`src/rtl/spi_master.sv`:
```
// Byte-wide SPI master (ss active low, sck idles high, shift on fall, sample on rise).
// Optional SPI_MASTER_CS_GAP_EN keeps busy high for 2H clks after ss deasserts.
module spi_master #(
  parameter int DWIDTH = 8,
  parameter int CDIV_W = 8
) (
  input  logic              clk,
  input  logic              rstb,
  input  logic              start,
  input  logic              mlb,
  input  logic [CDIV_W-1:0] cdiv,
  input  logic [DWIDTH-1:0] tdata,
  input  logic              sdin,
  output logic              ss,
  output logic              sck,
  output logic              sdout,
  output logic              busy,
  output logic              done,
  output logic [DWIDTH-1:0] rdata
);

  localparam int BW = (DWIDTH > 1) ? $clog2(DWIDTH) : 1;
  localparam logic [BW-1:0] LAST_BIT = BW'(DWIDTH - 1);

  typedef enum logic [1:0] {IDLE, SETUP, XFER, HOLD} state_t;

  state_t            state, state_nxt;
  logic              go;
  logic              mlb_q;
  logic [CDIV_W-1:0] cdiv_q;
  logic [CDIV_W-1:0] cnt;
  logic [DWIDTH-1:0] tx;
  logic [DWIDTH-1:0] rx;
  logic [BW-1:0]     bit_cnt;
  logic [CDIV_W+1:0] gap_cnt;
  logic              phase_end;

  // cnt runs 0..cdiv_q, so a full-scale cdiv still yields 2^CDIV_W clks per phase.
  assign phase_end = (cnt == cdiv_q);

  always_comb begin
    state_nxt = state;
    case (state)
      IDLE:    if (go) state_nxt = SETUP;
      SETUP:   if (phase_end) state_nxt = XFER;
      XFER:    if (phase_end && !sck && bit_cnt == LAST_BIT) state_nxt = HOLD;
      HOLD:    if (phase_end) state_nxt = IDLE;
      default: state_nxt = IDLE;
    endcase
  end

  always_ff @(posedge clk or negedge rstb) begin
    if (!rstb) state <= IDLE;
    else       state <= state_nxt;
  end

  always_ff @(posedge clk or negedge rstb) begin
    if (!rstb) begin
      go      <= 1'b0;
      mlb_q   <= 1'b0;
      cdiv_q  <= '0;
      cnt     <= '0;
      tx      <= '0;
      rx      <= '0;
      bit_cnt <= '0;
      gap_cnt <= '0;
      ss      <= 1'b1;
      sck     <= 1'b1;
      sdout   <= 1'b0;
      busy    <= 1'b0;
      done    <= 1'b0;
      rdata   <= '0;
    end else begin
      done <= 1'b0;
      cnt  <= (state == IDLE || phase_end) ? '0 : cnt + 1'b1;
      case (state)
        IDLE: begin
          if (go) begin
            go      <= 1'b0;
            busy    <= 1'b1;
            ss      <= 1'b0;
            sdout   <= mlb_q ? tx[DWIDTH-1] : tx[0];
            tx      <= mlb_q ? (tx << 1) : (tx >> 1);
            bit_cnt <= '0;
          end else if (busy) begin
            // Done cycle (and optional deselect gap) before start is honoured again.
            if (gap_cnt == '0) busy <= 1'b0;
            else               gap_cnt <= gap_cnt - 1'b1;
          end else if (start) begin
            go     <= 1'b1;
            tx     <= tdata;
            mlb_q  <= mlb;
            cdiv_q <= cdiv;
          end
        end
        SETUP: begin
          if (phase_end) sck <= 1'b0;
        end
        XFER: begin
          if (phase_end) begin
            if (!sck) begin
              sck <= 1'b1;
              rx  <= mlb_q ? {rx[DWIDTH-2:0], sdin} : {sdin, rx[DWIDTH-1:1]};
              if (bit_cnt != LAST_BIT) bit_cnt <= bit_cnt + 1'b1;
            end else begin
              sck   <= 1'b0;
              sdout <= mlb_q ? tx[DWIDTH-1] : tx[0];
              tx    <= mlb_q ? (tx << 1) : (tx >> 1);
            end
          end
        end
        HOLD: begin
          if (phase_end) begin
            ss    <= 1'b1;
            done  <= 1'b1;
            rdata <= rx;
`ifdef SPI_MASTER_CS_GAP_EN
            gap_cnt <= {1'b0, cdiv_q, 1'b0} + (CDIV_W+2)'(2);
`else
            gap_cnt <= '0;
`endif
          end
        end
        default: ;
      endcase
    end
  end

endmodule

```
`config.mk`:
```
export PLATFORM = ihp-sg13g2
export DESIGN_NAME = spi_master
export DESIGN_NICKNAME = d
export VERILOG_FILES = /design/src/rtl/spi_master.sv
export SDC_FILE = /design/constraint.sdc
export NUM_CORES = 1
export LEC_CHECK = 0
export BUFFER_PORTS_ARGS = -buffer_cell sg13g2_buf_2
export CORE_MARGIN = 17
export CORE_UTILIZATION = 58
export CTS_CLUSTER_SIZE = 5
export DETAILED_ROUTE_END_ITERATION = 10
export PLACE_DENSITY = 0.81
export SYNTH_ARGS = -nofsm -noshare
export SYNTH_HDL_FRONTEND = slang
export SYNTH_SLANG_ARGS = --single-unit
```
`constraint.sdc`:
```
create_clock -name clk -period 1.75 [get_ports clk]
set_clock_uncertainty 0.15 [all_clocks]
set_input_delay 0.2625 -clock clk [delete_from_list [all_inputs] [get_ports clk]]
set_output_delay 0.2625 -clock clk [all_outputs]
set_load 0.02 [all_outputs]
```
==> flow_metrics.env, run 1 <==
export IMPL_yosysWarningCount=1
export IMPL_synth_fp_nets=301
export IMPL_nNetsFinal=374
export IMPL_critPathArrivalTime_ps=1590
export IMPL_clock_sinks=62
export IMPL_ys_seq_area_share_pct=55.2
export IMPL_hold_viol=0
export IMPL_taps=0
export IMPL_failed_checks="max-fanout violations"
export IMPL_power_frac_seq_pct=56.0
export IMPL_syn_inst=280
export IMPL_place_hpwl_um=6180
export IMPL_grt_max_degree=17
export IMPL_cts_root_buf="buf_4"
export IMPL_fin_crit_ps=1530
export IMPL_remaining_drc_errors=0
export IMPL_worstPathRequired_ps=1810
export IMPL_clock_latency_ps=330
export IMPL_numCtsBuffers=17
export IMPL_synth_top_area_cell="dfrbpq_1"
export IMPL_first_iter_violations=115
export IMPL_peakVddDrop_v=0.00781
export IMPL_min_delay_path_class="input port to flop"
export IMPL_drv_fanout=1
export IMPL_power_switching_mw=1.10
export IMPL_gp_congestion=0.491
export IMPL_clkPwrFrac_pct=22.3
export IMPL_htree_levels=4
export IMPL_netlist_area_um2=5500
export IMPL_clk_pin_slew_ps=30
export IMPL_fmax_mhz=655
export IMPL_finalNonFillerCells=353
export IMPL_status="finished with violations"
export IMPL_die_w_um=131
export IMPL_vias_per_cell=6.08
export IMPL_worstMarginPinSlew_ps=278
export IMPL_fp_dieH_um=131
export IMPL_antenna_found_initial=0
export IMPL_cts_tree="done"
export IMPL_setup_tns_ps=0
export IMPL_drive_above_1_share_pct=17.0
export IMPL_p_total_mw=4.78
export IMPL_io_pins=34
export IMPL_cap_violations=0
export IMPL_routed_wl_um=8160
export IMPL_drt_pass1_iterations=5
export IMPL_areaGrowthSynthToFinish_pct=16.9
export IMPL_dieArea_um2=17300
export IMPL_power_frac_comb_pct=21.7
export IMPL_crit_fanout=8
export IMPL_cts_setup_buffers=0
export IMPL_ys_seq_elements=62
export IMPL_worstSetupStartpointType="flop"
export IMPL_power_density_nw_per_um2=743
export IMPL_dp_cells=324
export IMPL_core_area_um2=9160
export IMPL_num_rows=25
export IMPL_grt_usage_pct=7.08
export IMPL_grt_ovfl_total=0
export IMPL_ys_flop_type="dfrbpq_1"
export IMPL_crit_type="flop to flop"
export IMPL_internal_power_mw=3.68
export IMPL_grt_pass1_vias=2255
export IMPL_synth_area_per_cell_um2=19.6
export IMPL_diodes=0
export IMPL_slew_viol_final=0
export IMPL_crit_path_end_kind="flop"
export IMPL_numPortBuffers=33
export IMPL_p_sw_share_pct=22.9
export IMPL_synth_cell_types=33
export IMPL_setup_viol=0
export IMPL_ant_nets=0
export IMPL_start_util_pct=60.0
export IMPL_fin_crit_sh_pct=87.2
export IMPL_rsz0062_at_grt="false"
export IMPL_vias=2148
export IMPL_grt_pass1_wl_um=13500
export IMPL_slew_headroom_pct=88.9
export IMPL_p_leak_nw=216
export IMPL_ys_top_cells_by_area="dfrbpq_1, mux2_1, nand2_1"
export IMPL_cts_path_max_buffers=2
export IMPL_synth_top_area_share_pct=55.2
export IMPL_wl_per_cell_um=23.1
-- metrics by stage --
step / hold slack [ps] / instance area, um^2 / setup WS [ps] / utilization (%)
6_report: 57.7 / 6430 / 224 / 70.2
5_1_grt: 35.8 / 6430 / 124 / 70.2
4_1_cts: 40.7 / 6430 / 219 / 70.2
3_5_place_dp: 150 / 5870 / 212 / 64.0
3_3_place_gp: 134 / 5870 / 274 / 64.0
2_1_floorplan: 121 / 5500 / 381 / -
-- critical path, cell delays in order (launching register included) --
cell and delay [ps]:
dfrbpq_1 230, xnor2_1 140, and4_1 200, a21oi_2 120, or4_1 380, mux2_1 180
-- layer usage --
metal	wire length (um)	GRT usage [%]
Metal2	4450	17.7
Metal3	3600	11.4
Metal4	108	0
Metal5	4	0
-- worst paths after layout --
| path | from | slack [ps] | depth (start not counted) | endpoint |
|---|---|---|---|---|
| max reg2reg | cnt[1]$_DFF_PN0_ | 220 | 5 | tx[2]$_DFFE_PN0P_ |
| max | cnt[1]$_DFF_PN0_ | 220 | 5 | tx[2]$_DFFE_PN0P_ |
| min in group asynchronous | rstb | 330 | 2 | tx[1]$_DFFE_PN0P_ |
| max in group asynchronous | rstb | 680 | 4 | gap_cnt[7]$_DFFE_PN0P_ |
| min | tdata[4] | 60 | 4 | tx[4]$_DFFE_PN0P_ |
| min reg2reg | ss$_DFFE_PN1P_ | 160 | 2 | ss$_DFFE_PN1P_ |
-- layout by cell type (no fill, tap or decap), types with 3 or more instances in the layout --
cell type	n
nor2_1	17
buf_8	16
dfrbpq_1	62
a21oi_1	15
nand4_1	4
buf_1	18
nor2b_1	10
and4_1	3
o21ai_1	19
nand2_1	26
inv_1	10
dlygate4sd3_1	10
nand3_1	6
mux2_1	41
xor2_1	5
a21o_1	6
buf_2	37
nand2b_1	4
or2_1	3
xnor2_1	13
nor3_1	6
and2_1	4
-- cells in the mapped netlist (4+ instances only) --
master    instances
a21oi_1          15
inv_1             8
nand4_1           4
and2_1            4
nor2b_1          10
o21ai_1          19
buf_1             7
xor2_1            5
a21o_1            6
nand3_1           6
nand2b_1          4
nor3_1            6
mux2_1           41
nor2_1           17
xnor2_1          13
nand2_1          26
dfrbpq_1         62
-- final cells by class --
cell class,instances,area [um^2]
Fill cell,415,2730
Clock buffer,17,392
Timing Repair Buffer,65,630
Clock inverter,2,10.9
Multi-Input combinational cell,199,2320
Sequential cell,62,3040
Inverter,8,43.5
-- flip-flops by register name (all words and copies together) (netlist names) --
| signal | cells |
|---|---|
| cdiv_q | 8 |
| go | 1 |
| sdout | 1 |
| sck | 1 |
| ss | 1 |
| cnt | 8 |
| gap_cnt | 10 |
| rdata | 8 |
| done | 1 |
| state | 2 |
| tx | 8 |
| busy | 1 |
| mlb_q | 1 |
| rx | 8 |
| bit_cnt | 3 |
-- cells by family after synthesis --
group / count (synthesis) / share of synthesized area (%)
and+or+nand+nor: 95 / 15.7
DFF: 62 / 55.2
AOI/OAI and AO/OA: 45 / 8.18
muxes: 41 / 13.5
buffers and inverters: 19 / 2.64
xor gates and xnor gates: 18 / 4.75
-- timing repair --
item                                   in CTS  in global routing
endpoints found under the hold margin      10                  0
resized for setup                           0                  0
hold buffers                               10                  0
-- power by group through the flow --
stage	clock (mW)	combinational, mW	sequential (mW)
6_report	1.06	1.04	2.68
5_1_grt	1.15	1.15	2.72
3_3_place_gp	0	0.992	2.69
3_5_place_dp	0	1.02	2.70
2_1_floorplan	0	0.768	2.66
4_1_cts	1.09	1.04	2.68
(Power assumes the default switching activity.)
==> run 2: changes to the inputs <==
--- a/config.mk
+++ b/config.mk
@@ -7,10 +7,11 @@
 export LEC_CHECK = 0
 export BUFFER_PORTS_ARGS = -buffer_cell sg13g2_buf_2
 export CORE_MARGIN = 17
-export CORE_UTILIZATION = 58
+export CORE_UTILIZATION = 55
 export CTS_CLUSTER_SIZE = 5
 export DETAILED_ROUTE_END_ITERATION = 10
-export PLACE_DENSITY = 0.81
+export GPL_TIMING_DRIVEN = 0
+export PLACE_DENSITY = 0.78
 export SYNTH_ARGS = -nofsm -noshare
 export SYNTH_HDL_FRONTEND = slang
 export SYNTH_SLANG_ARGS = --single-unit
==> flow_metrics.env, run 2 (synthesis results as in run 1) <==
export IMPL_gp_congestion=0.487
export IMPL_cts_root_buf="buf_4"
export IMPL_dieArea_um2=18000
export IMPL_slew_headroom_pct=88.9
export IMPL_hold_viol=0
export IMPL_p_leak_nw=228
export IMPL_cts_path_max_buffers=2
export IMPL_drive_above_1_share_pct=16.9
export IMPL_grt_ovfl_total=0
export IMPL_io_pins=34
export IMPL_p_total_mw=4.83
export IMPL_dp_cells=332
export IMPL_numCtsBuffers=17
export IMPL_crit_path_end_kind="flop"
export IMPL_final_cell_mix="dfrbpq_1, mux2_1, buf_2, buf_1, nand2_1"
export IMPL_taps=0
export IMPL_areaGrowthSynthToFinish_pct=18.2
export IMPL_top_register="gap_cnt"
export IMPL_grt_pass1_wl_um=14300
export IMPL_setup_viol=0
export IMPL_metal4_length_um=237
export IMPL_setup_tns_ps=0
export IMPL_worstPathRequired_ps=1810
export IMPL_ant_nets=0
export IMPL_worstSetupStartpointType="flop"
export IMPL_status="finished with violations"
export IMPL_peakVddDrop_v=0.00952
export IMPL_fin_crit_ps=1580
export IMPL_crit_fanout=8
export IMPL_grt_usage_pct=7.26
export IMPL_clk_pin_slew_ps=30
export IMPL_first_iter_violations=158
export IMPL_fin_crit_sh_pct=90.2
export IMPL_clock_sinks=62
export IMPL_cts_tree="done"
export IMPL_highest_layer="Metal4"
export IMPL_grt_pass1_vias=2363
export IMPL_vias_per_cell=6.11
export IMPL_rr_worst_depth=6
export IMPL_grt_max_degree=17
export IMPL_cap_violations=0
export IMPL_antenna_found_initial=0
export IMPL_place_hpwl_um=6430
export IMPL_drv_fanout=1
export IMPL_remaining_drc_errors=0
export IMPL_vias=2204
export IMPL_min_path_cells=4
export IMPL_register_area_um2=3040
export IMPL_fmax_mhz=633
export IMPL_power_density_nw_per_um2=743
export IMPL_htree_levels=4
export IMPL_core_area_um2=9390
export IMPL_failed_checks="max-fanout violations"
export IMPL_critPathArrivalTime_ps=1640
export IMPL_drt_pass1_iterations=4
export IMPL_nNetsFinal=382
export IMPL_start_util_pct=58.6
export IMPL_multi_input_area_um2=2320
export IMPL_wl_metal3_um=3800
export IMPL_final_common_cell="dfrbpq_1"
export IMPL_dp_worst_setup_slack_ps=-60.1
export IMPL_finalNonFillerCells=361
export IMPL_crit_type="flop to flop"
export IMPL_rsz0062_at_grt="false"
export IMPL_final_core_util_pct=69.2
export IMPL_die_w_um=134
export IMPL_min_delay_path_class="input port to flop"
export IMPL_hold_slack_ps=54.0
export IMPL_fp_dieH_um=134
export IMPL_numPortBuffers=33
export IMPL_setup_slack_ps=171
export IMPL_design_area_um2=6500
export IMPL_metal2Wirelength_um=4630
export IMPL_fill_cells=417
export IMPL_diodes=0
export IMPL_largest_reg_flops=10
export IMPL_clock_latency_ps=330
export IMPL_worstMarginPinSlew_ps=278
export IMPL_num_rows=25
export IMPL_postPlaceCellArea_um2=5940
export IMPL_slew_viol_final=0
export IMPL_wl_per_cell_um=24.0
export IMPL_routed_wl_um=8670
run 2: cell count changes in the layout (fill, tap and decap cells not counted):
cell / delta
buf_1: +9
dlygate4sd3_1: -1
a21oi_2: +1
a21oi_1: -1
buf_2: -1
buf_8: +1
run 2: repair_timing:
action                                  CTS  global route
hold buffers                              9             0
setup buffers                             1             0
resized for setup                         0             1
endpoints found under the setup margin    5             5
endpoints found under the hold margin     9             0
pin swaps                                 1             1
run 2: final cells by class:
type / count / share of cell area, %
Inverter: 8 / 0.670
Buffer: 11 / 1.56
Clock inverter: 2 / 0.167
Multi-Input combinational cell: 199 / 35.8
Timing Repair Buffer: 62 / 9.10
Clock buffer: 17 / 6.03
Sequential cell: 62 / 46.7
run 2: routing by layer:
layer   vias up  GRT usage [%]
Metal5        -              0
Metal4        0          0.288
Metal3       50           11.5
Metal2      971           18.1
Metal1     1183              -
run 2: worst paths after layout:
path,to,from,slack (ps)
worst max-delay path,rdata[3]$_DFFE_PN0P_,cnt[1]$_DFF_PN0_,170
worst min-delay path,tx[0]$_DFFE_PN0P_,tdata[0],50
worst max register to register,rdata[3]$_DFFE_PN0P_,cnt[1]$_DFF_PN0_,170
worst min register to register,ss$_DFFE_PN1P_,ss$_DFFE_PN1P_,160
max in group asynchronous,cdiv_q[5]$_DFFE_PN0P_,rstb,630
min in group asynchronous,state[1]$_DFFE_PN0P_,rstb,260
run 2: critical path, cell delays in order (launching register included):
cell and delay [ps]:
dfrbpq_1 240, xnor2_1 130, nand4_1 240, nor3_2 190, buf_8 120, buf_1 190
mux2_1 210
run 2: power by group:
| part | internal [mW] | switching (mW) |
|---|---|---|
| sequential | 2.46 | 0.197 |
| combinational | 0.549 | 0.541 |
| clock | 0.690 | 0.388 |
| total | 3.70 | 1.13 |
